**config.mk**
```make
export PLATFORM = ihp-sg13g2
export DESIGN_NAME = passive_arm_ctrl
export DESIGN_NICKNAME = d
export VERILOG_FILES = /design/src/rtl/passive_arm_ctrl.sv
export SDC_FILE = /design/constraint.sdc
export NUM_CORES = 1
export LEC_CHECK = 0
export BUFFER_PORTS_ARGS = -buffer_cell sg13g2_buf_4
export CORE_AREA = 18 18 81 84
export DETAILED_ROUTE_END_ITERATION = 8
export DIE_AREA = 0 0 99 102
export GPL_ROUTABILITY_DRIVEN = 1
export HOLD_SLACK_MARGIN = 0.1
export SKIP_LAST_GASP = 1
export SLEW_MARGIN = 20
export SYNTH_ARGS = -nofsm -noshare
export SYNTH_HDL_FRONTEND = slang
export SYNTH_SLANG_ARGS = --single-unit
export TNS_END_PERCENT = 1
```
**constraint.sdc**
```tcl
create_clock -name clk -period 0.9 [get_ports clk]
set_input_delay 0 -clock clk [delete_from_list [all_inputs] [get_ports clk]]
set_output_delay 0 -clock clk [all_outputs]
set_load 0.02 [all_outputs]
```
**src/rtl/passive_arm_ctrl.sv**
```systemverilog
// passive_arm_ctrl: arming delay, intrusion watch, entry grace and
// time-limited siren downstream of the passive-security decode.
module passive_arm_ctrl #(
    parameter int ARM_DELAY   = 16,
    parameter int ENTRY_DELAY = 8,
    parameter int SIREN_TIME  = 32,
    parameter int CNT_W       = 8
) (
    input  logic       clk,
    input  logic       reset_L,
    input  logic       PassiveSignal,
    input  logic       OpenDoorSign,
    input  logic       IgnitionSignalOn,
    input  logic       DisarmKey,
    output logic       ArmingLed,
    output logic       Armed,
    output logic       Siren,
    output logic [2:0] State
);

    typedef enum logic [2:0] {
        S_IDLE   = 3'd0,
        S_ARMING = 3'd1,
        S_ARMED  = 3'd2,
        S_ENTRY  = 3'd3,
        S_ALARM  = 3'd4
    } state_e;

    // Terminal counts: each timed state exits on the edge where cnt == delay-1
    localparam logic [CNT_W-1:0] ARM_LAST   = CNT_W'(ARM_DELAY - 1);
    localparam logic [CNT_W-1:0] ENTRY_LAST = CNT_W'(ENTRY_DELAY - 1);
    localparam logic [CNT_W-1:0] SIREN_LAST = CNT_W'(SIREN_TIME - 1);

    state_e           state_q;
    state_e           state_d;
    logic [CNT_W-1:0] cnt_q;
    logic [CNT_W-1:0] cnt_d;
    logic             timed;

    // Next-state selection; disarm dominates every other condition
    always_comb begin
        state_d = state_q;
        case (state_q)
            S_IDLE: begin
                if (!DisarmKey && PassiveSignal)
                    state_d = S_ARMING;
            end
            S_ARMING: begin
                if (DisarmKey || !PassiveSignal)
                    state_d = S_IDLE;
                else if (cnt_q == ARM_LAST)
                    state_d = S_ARMED;
            end
            S_ARMED: begin
                if (DisarmKey)
                    state_d = S_IDLE;
                else if (IgnitionSignalOn)
                    state_d = S_ALARM;
                else if (OpenDoorSign)
                    state_d = S_ENTRY;
            end
            S_ENTRY: begin
                if (DisarmKey)
                    state_d = S_IDLE;
                else if (cnt_q == ENTRY_LAST)
                    state_d = S_ALARM;
            end
            S_ALARM: begin
                if (DisarmKey)
                    state_d = S_IDLE;
                else if (cnt_q == SIREN_LAST)
                    state_d = S_ARMED;
            end
            default: state_d = S_IDLE;
        endcase
    end

    // Counter only runs in timed states so untimed dwell can never wrap it
    always_comb begin
        timed = (state_q == S_ARMING) || (state_q == S_ENTRY) ||
                (state_q == S_ALARM);
        cnt_d = '0;
        if (state_d == state_q && timed)
            cnt_d = cnt_q + CNT_W'(1);
    end

    // State, counter and Moore outputs registered from the next state
    always_ff @(posedge clk or negedge reset_L) begin
        if (!reset_L) begin
            state_q   <= S_IDLE;
            cnt_q     <= '0;
            ArmingLed <= 1'b0;
            Armed     <= 1'b0;
            Siren     <= 1'b0;
            State     <= 3'd0;
        end else begin
            state_q   <= state_d;
            cnt_q     <= cnt_d;
            ArmingLed <= (state_d == S_ARMING);
            Armed     <= (state_d == S_ARMED) || (state_d == S_ENTRY) ||
                         (state_d == S_ALARM);
            Siren     <= (state_d == S_ALARM);
            State     <= state_d;
        end
    end

endmodule

```
Yosys cells after proc, flatten, opt, wreduce, memory -nomap -nowiden:

Index checks and enable logic that the tools add are counted.

* output and inout port bits: 6
* register bits: 14
* logic and storage cells: 40

* $add $sub $neg: 1
* reductions and logical operators: 10
* equal/unequal tests: 12
* mux-type cells: 12

Operators with widths (count)
* 3-bit 2-to-1 mux: 10
* 3-bit case mux with 5 select lines: 1
* 3-bit by 2-bit equality test with 1-bit output, second input constant: 4
* 8-bit by 1-bit adder with 8-bit output, second input constant: 1
* 8-bit by 3-bit equality test with 1-bit output, second input constant: 1
* 8-bit by 4-bit equality test with 1-bit output, second input constant: 1
* 8-bit by 5-bit equality test with 1-bit output, second input constant: 1
* 8-bit 2-to-1 mux: 1
* 3-bit by 1-bit equality test with 1-bit output, second input constant: 2
* 3-bit equality test, second input constant: 2
* 1-bit logical OR: 5
* 3-bit equality test: 1
* 3-bit logical NOT: 1
* 1-bit logical AND: 2
* 1-bit logical NOT: 2

Longest topological paths before layout:

Gate-level depths: netlist of the first run.

* depth after elaboration: 7
* depth in mapped cells: 6
* gate-level depth less buffers: 5

Worst setup path before layout of the first run:

No wires, ideal clock.

* kind: flip-flop to flip-flop
* start: reg state_q[1]
* end: reg cnt_q[3]
* stages on the path, launching flop included: 7
* library setup time: 0.135 ns
* path slack: -0.088 ns
* arrival: 0.853 ns
* path through: dfrbpq_1 nor2_1 nand3_1 a21oi_1 o21ai_1 buf_4 nor4_2

* word-level cells in the longest chain between the ends: 7
* elaborated cells between the ends (all ways): 21

Ends and longest elaborated chain
* from (decl): line 34 `state_e state_q;`
* from (signal assigned): line 97 `state_q <= state_d;`
* 3-bit 2-to-1 mux: line 59 `else if (OpenDoorSign)`
* 3-bit 2-to-1 mux: line 57 `else if (IgnitionSignalOn)`
* 3-bit 2-to-1 mux: line 55 `if (DisarmKey)`
* 3-bit case mux with 5 select lines: line 43 `case (state_q)`
* 3-bit equality test: line 83 `if (state_d == state_q && timed)`
* 1-bit logical AND (*): line 83
* 8-bit 2-to-1 mux (*): line 83
* named net cnt_d[3]: line 37 `logic [CNT_W-1:0] cnt_d;`
* to (signal assigned): line 98 `cnt_q <= cnt_d;`
* to (decl): line 36 `logic [CNT_W-1:0] cnt_q;`

The timed path passes the listed nets; every way through them passes the cells marked *.

Worst setup path in the final report of the first run:

* start: reg cnt_q[6]
* end: reg cnt_q[0]

* word-level cells in the longest chain between the ends: 7
* elaborated cells between the ends (all ways): 13

Ends and longest elaborated chain
* 8-bit by 5-bit equality test with 1-bit output (tied with other cells): line 71 `else if (cnt_q == SIREN_LAST)`
* 3-bit 2-to-1 mux, on equally long branches: line 71, 51, 65
* 3-bit 2-to-1 mux, on equally long branches: line 69, 49, 63
* 3-bit case mux with 5 select lines (*): line 43
* 3-bit equality test (*): line 83
* 1-bit logical AND (*): line 83
* 8-bit 2-to-1 mux (*): line 83
* named net cnt_d[0]: line 37

Marked as above.

==> metrics.json, run 1 <==
{
  "finish": {
    "net_total_in_the_final_layout": 130,
    "layout-drive-gt1-share_pct": 25.20,
    "post_layout_nonfiller_instances": 123,
    "diodes": 0,
    "area_delta_synth_final_pct": 38.10,
    "final_cell_area_um2": 1769
  },
  "logic_synthesis": {
    "syn_area_um2": 1281,
    "synthesis.area_per_instance_um2": 16.64,
    "netlist_instances": 77,
    "yosysWarningCount": 1,
    "synth_seq_area_share_pct": 49.72,
    "synthDominantAreaCellType": "dfrbpq_1",
    "synthFlopType": "dfrbpq_1",
    "synth.top_cells.by_count": "13 x dfrbpq_1, 8 x nor3_1, 7 x nand3_1, 6 x o21ai_1, 5 x inv_1",
    "synth_cell_types": 23,
    "synthMostInstantiatedCell": "dfrbpq_1",
    "synth_area_leaders": "dfrbpq_1 50%, nor3_1 5.7%, nand3_1 5.0%",
    "ys_ff_latch": 13,
    "synthesis.nets": 83,
    "synthDominantCellAreaShare_pct": 49.72
  },
  "detailed_routing": {
    "totalWireLength_mm": 2.436,
    "drt_pass1_iterations": 4,
    "wl_per_cell_um": 19.80,
    "maxUsedRoutingLayer": "Metal4",
    "avgViaCountPerCell": 5.333,
    "routed-wl-metal4_um": 21,
    "postRouteAntennaNets": 0,
    "metal3_length_mm": 1.111,
    "vias": 656,
    "detailed_routing_wirelength_on_metal2_mm": 1.303,
    "drt_iter0_drc": 45,
    "drc": 0
  },
  "global_routing": {
    "grt_first_pass_wirelength_mm": 4.176,
    "globalRouteTotalUtil_pct": 3.671,
    "first_global_vias": 699,
    "antenna_found_initial": 0,
    "grt_start_max_net_pins": 9,
    "overflow": 0
  },
  "place": {
    "port_buffers": 11,
    "place_ws_ns": -0.1154,
    "gp_routability_congestion": 0.4569,
    "placedCellCount": 114,
    "dp_hpwl_mm": 1.941,
    "placement.cell_area_um2": 1647
  },
  "floorplan": {
    "placeableCoreArea_um2": 4010,
    "die-width_um": 99,
    "floorplan.initialDensity_pct": 31.95,
    "die_area_um2": 10100,
    "die-height_um": 102,
    "ioPinCount": 12,
    "core.rowCount": 17,
    "num_tap_cells": 0
  },
  "timing": {
    "final-setup-viol-count": 13,
    "relSlewSlack_pct": 92.63,
    "final-hold-violation-count": 0,
    "max_freq_ghz": 1.002,
    "hold_slack_ns": 0.1206,
    "layout_min_cycle_time_ns": 0.9981,
    "unrepaired_setup_endpoints_after_global_routing": "true",
    "post-route-period-util_pct": 110.9,
    "drv_fanout": 0,
    "skew_ns": 0.0008340,
    "tns_ns": -0.9439,
    "worst_slack_ns": -0.09813,
    "worst_pin_slew_ns": 0.1848,
    "timing_max_transition_violations_final": 0
  },
  "job": {
    "cap_viol_max_count": 0
  },
  "setup_path": {
    "startpoint_type": "flip-flop",
    "crit_buf_inv": 1,
    "timing.critical_path.cells": "nor4_2, nor2b_2, a21oi_2, o21ai_1, buf_8, nor3_1",
    "cp.arrival_ns": 1.06,
    "timing.critical_path.slowest_cell_delay_ns": 0.21,
    "crit_required_ns": 0.96,
    "setup.worst_path.end_class": "flip-flop",
    "cpMaxStageDelayCell": "dfrbpq_2",
    "critPathTopFamily": "simple AND/OR/NAND/NOR gates",
    "maximum_fanout_count_along_the_critical_path": 8,
    "timing.setup.critical_path_class": "flip-flop to flip-flop"
  },
  "clock_tree": {
    "clock-sinks": 13,
    "ctsHtreeMaxLevel": 1,
    "cts-root-buf": "buf_2",
    "clock_tree_from_tritoncts": "built",
    "cts-buffers-inserted": 3,
    "clk_latency_ns": 0.17,
    "clkSlewWorstSetupHoldPaths_ns": 0.07,
    "cts_max_path_buffers": 2
  },
  "outcome": {
    "outcome": "finished, violations left",
    "violations": "setup timing"
  },
  "power_and_ir_drop": {
    "power_density_nw_per_um2": 592.6,
    "max-vdd-ir-drop_v": 0.003280,
    "cellLeakagePower_nw": 147.5
  },
  "hold_path": {
    "worst_hold_path_type": "input pin to flip-flop"
  }
}
[final cells by class]
type | instances | area, um^2
inverter | 5 | 27.22
fill | 255 | 2241
multi-input combinational | 56 | 615.1
clock buffer | 3 | 27.22
timing repair buffer | 45 | 448.2
clock inverter | 1 | 5.443
sequential | 13 | 645.9
[worst register-to-register path: stages (launching register included)]
cell      delay [ns]
dfrbpq_2        0.21
nor4_2          0.14
nor2b_2         0.16
a21oi_2         0.08
o21ai_1         0.14
buf_8           0.12
nor3_1          0.04
[final timing paths]
kind | start | to | slack [ns] | cells after the start
max in group asynchronous | reset_L | ArmingLed | 0.26 | 3
min in group asynchronous | reset_L | cnt_q[4] | 0.41 | 2
worst min register to register | cnt_q[0] | cnt_q[0] | 0.39 | 2
worst min-delay path | IgnitionSignalOn | state_q[0] | 0.12 | 4
worst max register to register | cnt_q[6] | cnt_q[0] | -0.1 | 6
worst max-delay path | cnt_q[6] | cnt_q[0] | -0.1 | 6
[power by group]
| group | switching (mW) | internal, mW |
|---|---|---|
| Combinational | 0.0376 | 0.0401 |
| Sequential | 0.00376 | 0.783 |
| Clock | 0.114 | 0.0704 |
[routing by layer]
layer	track usage, %	vias up
Metal5	0	-
Metal4	0	0
Metal3	5.909	6
Metal2	9.074	279
Metal1	-	371
[kinds of logic after synthesis]
| kind of cell | synth area share [%] |
|---|---|
| xor gates and xnor gates | 6.799 |
| DFF | 49.72 |
| AOI/OAI and AO/OA | 10.33 |
| and+or+nand+nor | 28.76 |
| buffers and inverters | 4.391 |
[through the flow]
step | total power [mW] | utilization (%)
6_report | 1.048 | 44.12
5_1_grt | 1.091 | 44.12
4_1_cts | 1.061 | 43.94
3_3_place_gp | 0.8707 | 41.09
3_5_place_dp | 0.8717 | 41.09
2_1_floorplan | 0.8312 | -
[flip-flops by register name (all words and copies together), names as in the netlist]
name       cells
ArmingLed      1
Siren          1
Armed          1
cnt_q          8
state_q        2
[layout by cell type, fill, tap and decap left out, drive strengths merged]
cell type,Yosys,final
nor3,8,8
nand3b,1,1
nand3,7,7
and4,1,1
dlygate4sd3,0,1
a21oi,5,5
nand2,4,4
o21ai,6,6
nand4,2,2
nand2b,2,2
nor2b,3,3
a22oi,2,2
nor4,2,2
and2,3,3
xor2,2,2
buf,3,47
xnor2,4,4
and3,1,1
dfrbpq,13,13
inv,5,6
nor2,3,3
[repair_timing]
action	in CTS	in global routing
pin swaps	4	1
hold buffers	1	0
setup endpoints to repair	13	13
gates resized for setup	6	0
setup buffers	3	1
endpoints found under the hold margin	7	0
Note: power is estimated with default switching activity, not from simulation.
==> inputs of run 2 (changes only) <==
--- a/config.mk
+++ b/config.mk
@@ -11,8 +11,8 @@
 export DIE_AREA = 0 0 99 102
 export GPL_ROUTABILITY_DRIVEN = 1
 export HOLD_SLACK_MARGIN = 0.1
+export PLACE_DENSITY = 0.56
 export SKIP_LAST_GASP = 1
-export SLEW_MARGIN = 20
 export SYNTH_ARGS = -nofsm -noshare
 export SYNTH_HDL_FRONTEND = slang
 export SYNTH_SLANG_ARGS = --single-unit
==> run 2 against run 1 <==
The run still ends with setup timing unresolved. Critical path depth unchanged. Sequential share of layout area grew 0.30 points. Hold slack got worse by 0.026 ns. Setup slack worse by 0.025 ns. Cell area decreased by 0.82%. Total power grew 0.69%. Clock skew rose by 0.011 ns. Combinational power increased by 1%. Largest power group unchanged. Highest routed layer unchanged.
==> metrics.json, run 2 (same netlist as run 1, synthesis figures left out) <==
{
  "outcome": {
    "outcome": "finished, violations left",
    "violations": "setup timing"
  },
  "job": {
    "cap_viol_max_count": 0
  },
  "clock_tree": {
    "hold_buffers": 2,
    "ctsHtreeMaxLevel": 1,
    "cts_max_path_buffers": 2,
    "clk_latency_ns": 0.18,
    "cts-buffers-inserted": 3,
    "clock-sinks": 13,
    "clock_tree_from_tritoncts": "built",
    "cts-root-buf": "buf_2",
    "clkSlewWorstSetupHoldPaths_ns": 0.08
  },
  "floorplan": {
    "die-height_um": 102,
    "ioPinCount": 12,
    "core.rowCount": 17,
    "placeableCoreArea_um2": 4010,
    "die-width_um": 99,
    "num_tap_cells": 0,
    "die_area_um2": 10100,
    "floorplan.initialDensity_pct": 31.95
  },
  "detailed_routing": {
    "vias": 680,
    "drt_pass1_iterations": 4,
    "postRouteAntennaNets": 0,
    "drt_iter0_drc": 71,
    "avgViaCountPerCell": 5.620,
    "totalWireLength_mm": 2.424,
    "drc": 0,
    "wl_per_cell_um": 20.03
  },
  "finish": {
    "post_layout_nonfiller_instances": 121,
    "largest_reg_flops": 8,
    "diodes": 0,
    "net_total_in_the_final_layout": 128,
    "layout.cells.most_common": "buf_1",
    "top_regs": "cnt_q (8), state_q (2)",
    "layout-drive-gt1-share_pct": 25.62,
    "commonest_cells_after_routing_fill_and_taps_aside": "26 x buf_1, 11 x buf_4, 8 x dfrbpq_1, 7 x nand3_1, 7 x nor3_1",
    "area_delta_synth_final_pct": 36.97,
    "largest_register": "cnt_q"
  },
  "timing": {
    "layout_min_cycle_time_ns": 1.023,
    "unrepaired_setup_endpoints_after_global_routing": "true",
    "drv_fanout": 0,
    "max_freq_ghz": 0.9774,
    "timing_max_transition_violations_final": 0,
    "final-hold-violation-count": 0,
    "relSlewSlack_pct": 94.03,
    "post-route-period-util_pct": 113.7,
    "final-setup-viol-count": 13,
    "worst_pin_slew_ns": 0.1496,
    "hold_slack_ns": 0.09499,
    "worst_slack_ns": -0.1231,
    "skew_ns": 0.01187
  },
  "global_routing": {
    "grt_start_max_net_pins": 9,
    "grt_first_pass_wirelength_mm": 3.960,
    "overflow": 0,
    "first_global_vias": 691,
    "antenna_found_initial": 0,
    "globalRouteTotalUtil_pct": 3.515
  },
  "setup_path": {
    "setup.worst_path.end_class": "flip-flop",
    "startpoint_type": "flip-flop",
    "crit_required_ns": 0.97,
    "cp.arrival_ns": 1.09,
    "timing.setup.critical_path_class": "flip-flop to flip-flop",
    "maximum_fanout_count_along_the_critical_path": 4
  },
  "place": {
    "placedCellCount": 113,
    "dp_hpwl_mm": 1.862,
    "gp_routability_congestion": 0.4509,
    "port_buffers": 11,
    "place_ws_ns": -0.1273
  },
  "power_and_ir_drop": {
    "max-vdd-ir-drop_v": 0.006690,
    "power_density_nw_per_um2": 601.6,
    "cellLeakagePower_nw": 149.8
  },
  "hold_path": {
    "worst_hold_path_type": "input pin to flip-flop"
  }
}
[run 2: changes by cell type in the layout (fill, tap and decap cells not counted), sizes merged]
cell         change
dlygate4sd3      +1
buf              -3
[run 2: cell type report]
class                           instances  area, um^2
Clock buffer                            3       27.22
Clock inverter                          1       5.443
Fill cell                             254        2255
Inverter                                5       27.22
Multi-Input combinational cell         56       602.4
Sequential cell                        13       645.9
Timing Repair Buffer                   43       446.3
[run 2: power by group]
group	internal, mW	switching [mW]
Sequential	0.782	0.00377
Combinational	0.0425	0.0359
Clock	0.0706	0.121
Total	0.895	0.160
[run 2: critical path: stages, from the launching register on]
cell,delay (ns)
dfrbpq_2,0.20
nor4_2,0.17
buf_2,0.12
and4_1,0.19
and2_1,0.12
o21ai_1,0.07
nand2b_1,0.05
[run 2: metrics by stage]
step	area [um^2]	total power [mW]	utilization, %	setup TNS (ns)
after floorplan	1290	0.8312	-	-0.4674
after global placement	1642	0.8698	40.95	-1.445
after detailed placement	1642	0.8713	40.95	-1.275
after CTS	1735	1.066	43.26	-1.165
after global routing	1755	1.087	43.76	-1.897
final	1755	1.056	43.76	-1.156
[run 2: repair_timing]
| action | 4_1_cts | 5_1_grt |
|---|---|---|
| gates resized for setup | 1 | 4 |
| endpoints found under the setup margin | 13 | 13 |
| setup buffers | 1 | 1 |
| hold endpoints to repair | 7 | 1 |
| pin swaps | 5 | 6 |
[run 2: final timing paths]
| path | startpoint | end | slack, ns | cells past startpoint |
|---|---|---|---|---|
| hold reg to reg | cnt_q[0] | cnt_q[0] | 0.38 | 2 |
| max in group asynchronous | reset_L | cnt_q[7] | 0.31 | 3 |
| min in group asynchronous | reset_L | Siren | 0.38 | 2 |
| setup reg to reg | cnt_q[4] | Siren | -0.12 | 6 |
| setup / recovery | cnt_q[4] | Siren | -0.12 | 6 |
| hold / removal | PassiveSignal | ArmingLed | 0.09 | 4 |
[run 2: metal layers]
layer	part of all wire (%)	routed length [um]	vias up	GRT usage, %
Metal5	0	0	-	0
Metal4	1.6	39	0	0
Metal3	50	1209	8	6.280
Metal2	48	1175	307	7.898
Metal1	-	-	365	-
==> inputs of run 3 (changes only) <==
--- a/config.mk
+++ b/config.mk
@@ -6,13 +6,16 @@
 export NUM_CORES = 1
 export LEC_CHECK = 0
 export BUFFER_PORTS_ARGS = -buffer_cell sg13g2_buf_4
-export CORE_AREA = 18 18 81 84
+export CAP_MARGIN = 10
+export CELL_PAD_IN_SITES_DETAIL_PLACEMENT = 1
+export CELL_PAD_IN_SITES_GLOBAL_PLACEMENT = 2
+export CORE_UTILIZATION = 32
 export DETAILED_ROUTE_END_ITERATION = 8
-export DIE_AREA = 0 0 99 102
 export GPL_ROUTABILITY_DRIVEN = 1
 export HOLD_SLACK_MARGIN = 0.1
-export PLACE_DENSITY = 0.56
+export PLACE_DENSITY = 0.77
 export SKIP_LAST_GASP = 1
+export SLEW_MARGIN = 20
 export SYNTH_ARGS = -nofsm -noshare
 export SYNTH_HDL_FRONTEND = slang
 export SYNTH_SLANG_ARGS = --single-unit
==> run 3 against run 2 <==
Clock skew down 0.0065 ns. Clock-buffer cell count stayed put. Combinational power up 3.4%. Highest routed layer unchanged. Cell count increased by 6.6%. The run still ends with setup timing unresolved. Wire length grew 14%. Setup slack improved by 0.031 ns. Maximum frequency up 3.1%. Sequential power barely moved. Utilization is 4.0 points higher. Via count is 4.4% higher. Cell area up 3.5%.
==> metrics.json, run 3 (same netlist as run 1, synthesis figures left out) <==
{
  "outcome": {
    "outcome": "finished, violations left",
    "violations": "setup timing"
  },
  "power_and_ir_drop": {
    "cellLeakagePower_nw": 123.4,
    "power.clock.fraction_pct": 18.2,
    "internal_power_uw": 896.0,
    "power_density_nw_per_um2": 583.9,
    "total_switching_power_uw": 164.3,
    "power.share.combinational_pct": 7.7,
    "netSwitchingFraction_pct": 15.49,
    "power.share.sequential_pct": 74.2,
    "max-vdd-ir-drop_v": 0.004867
  },
  "timing": {
    "post-route-period-util_pct": 110.2,
    "worst_slack_ns": -0.09195,
    "hold_slack_ns": 0.1168,
    "relSlewSlack_pct": 92.85,
    "max_freq_ghz": 1.008,
    "unrepaired_setup_endpoints_after_global_routing": "true",
    "drv_fanout": 0,
    "worst_pin_slew_ns": 0.1792,
    "final-setup-viol-count": 13,
    "layout_min_cycle_time_ns": 0.9920,
    "skew_ns": 0.005328,
    "final-hold-violation-count": 0,
    "timing_max_transition_violations_final": 0
  },
  "global_routing": {
    "antenna_found_initial": 0,
    "globalRouteTotalUtil_pct": 4.532,
    "overflow": 0,
    "grt_first_pass_wirelength_mm": 4.644,
    "first_global_vias": 755,
    "grt_start_max_net_pins": 9
  },
  "clock_tree": {
    "ctsHtreeMaxLevel": 1,
    "cts-buffers-inserted": 3,
    "clkSlewWorstSetupHoldPaths_ns": 0.08,
    "clock-sinks": 13,
    "cts_max_path_buffers": 2,
    "clk_latency_ns": 0.18,
    "clock_tree_from_tritoncts": "built",
    "cts-root-buf": "buf_2"
  },
  "setup_path": {
    "reg2reg_setup_slack_ns": -0.09,
    "maximum_fanout_count_along_the_critical_path": 3,
    "rr_startpoint": "cnt_q[0]",
    "startpoint_type": "flip-flop",
    "rr_endpoint": "cnt_q[6]",
    "cp.arrival_ns": 1.04,
    "timing.setup.critical_path_class": "flip-flop to flip-flop",
    "worst_reg2reg_path_depth": 6,
    "crit_required_ns": 0.95,
    "setup.worst_path.end_class": "flip-flop"
  },
  "detailed_routing": {
    "totalWireLength_mm": 2.762,
    "wl_per_cell_um": 21.41,
    "vias": 710,
    "postRouteAntennaNets": 0,
    "drc": 0,
    "drt_iter0_drc": 40,
    "drt_pass1_iterations": 3,
    "avgViaCountPerCell": 5.504
  },
  "job": {
    "cap_viol_max_count": 0
  },
  "hold_path": {
    "min_to": "ArmingLed",
    "min_delay_path_depth": 4,
    "beginning_of_the_worst_hold_path": "PassiveSignal",
    "worst_hold_path_type": "input pin to flip-flop"
  },
  "place": {
    "dp_hpwl_mm": 2.123,
    "port_buffers": 11,
    "gp_routability_congestion": 0.4515
  },
  "finish": {
    "net_total_in_the_final_layout": 136,
    "area_delta_synth_final_pct": 41.78,
    "diodes": 0,
    "commonest_cells_after_routing_fill_and_taps_aside": "33 x buf_1, 11 x buf_4, 8 x nor3_1, 7 x nand3_1, 7 x dfrbpq_2",
    "layout.cells.most_common": "buf_1",
    "largest_reg_flops": 8,
    "top_regs": "cnt_q (8), state_q (2)",
    "largest_register": "cnt_q",
    "layout-drive-gt1-share_pct": 26.36,
    "post-route-util_pct": 47.76
  },
  "floorplan": {
    "num_tap_cells": 0,
    "floorplan.initialDensity_pct": 33.68,
    "core.rowCount": 16,
    "die-height_um": 98.27,
    "placeableCoreArea_um2": 3803,
    "ioPinCount": 12,
    "die_area_um2": 9657,
    "die-width_um": 98.27
  }
}
[run 3: worst max path at each step]
stage                        start        to  slack [ns]  cells past startpoint
after detailed placement  cnt_q[7]  cnt_q[2]       -0.11                      6
final                     cnt_q[0]  cnt_q[6]       -0.09                      6
after CTS                 cnt_q[4]  cnt_q[6]       -0.09                      6
after global routing      cnt_q[0]  cnt_q[2]       -0.19                      7
after global placement    cnt_q[2]  cnt_q[3]       -0.12                      5
after floorplan           cnt_q[3]  cnt_q[3]       -0.07                      5
[run 3: metal layers]
layer   track usage, %  part of all wire, %  wire (um)
Metal2           11.93                   56       1546
Metal3           6.847                   43       1201
Metal4               0                 0.47         13
Metal5               0                    0          0
[run 3: metrics by stage]
| step | cells | instance area, um^2 | TNS, ns | total power [mW] | worst slack (ns) |
|---|---|---|---|---|---|
| after floorplan | 77 | 1290 | -0.4674 | 0.8312 | -0.06526 |
| after global placement | 115 | 1657 | -0.9638 | 0.8721 | -0.1227 |
| after detailed placement | 115 | 1657 | -1.106 | 0.8734 | -0.1114 |
| after CTS | 126 | 1785 | -0.9205 | 1.064 | -0.08747 |
| after global routing | 129 | 1816 | -2.072 | 1.095 | -0.1863 |
| final | 129 | 1816 | -0.9462 | 1.060 | -0.09195 |
[run 3: critical path, cell delays in order, from the launching register on]
cell and delay, ns:
dfrbpq_2 0.21, nand4_1 0.16, nor2_2 0.11, buf_2 0.11
nand2_1 0.06, xor2_1 0.11, nor3_1 0.10
[run 3: power by group through the flow]
stage	sequential, mW	clock (mW)	combinational [mW]
2_1_floorplan	0.805	0	0.0261
3_3_place_gp	0.803	0	0.0692
3_5_place_dp	0.803	0	0.0703
4_1_cts	0.786	0.197	0.0814
5_1_grt	0.784	0.223	0.0882
6_report	0.787	0.193	0.0812
[run 3: area by class of cell]
type	count	area, um^2
multi-input combinational	56	600.6
clock inverter	1	5.443
sequential	13	649.6
clock buffer	3	27.22
inverter	5	27.22
fill	267	1987
timing repair buffer	51	506.2
[run 3: what timing repair did]
action,CTS,global route
setup buffers,5,3
hold buffers,2,0
endpoints found under the hold margin,8,0
pin swaps,5,6
setup endpoints to repair,13,13
resized for setup,3,4
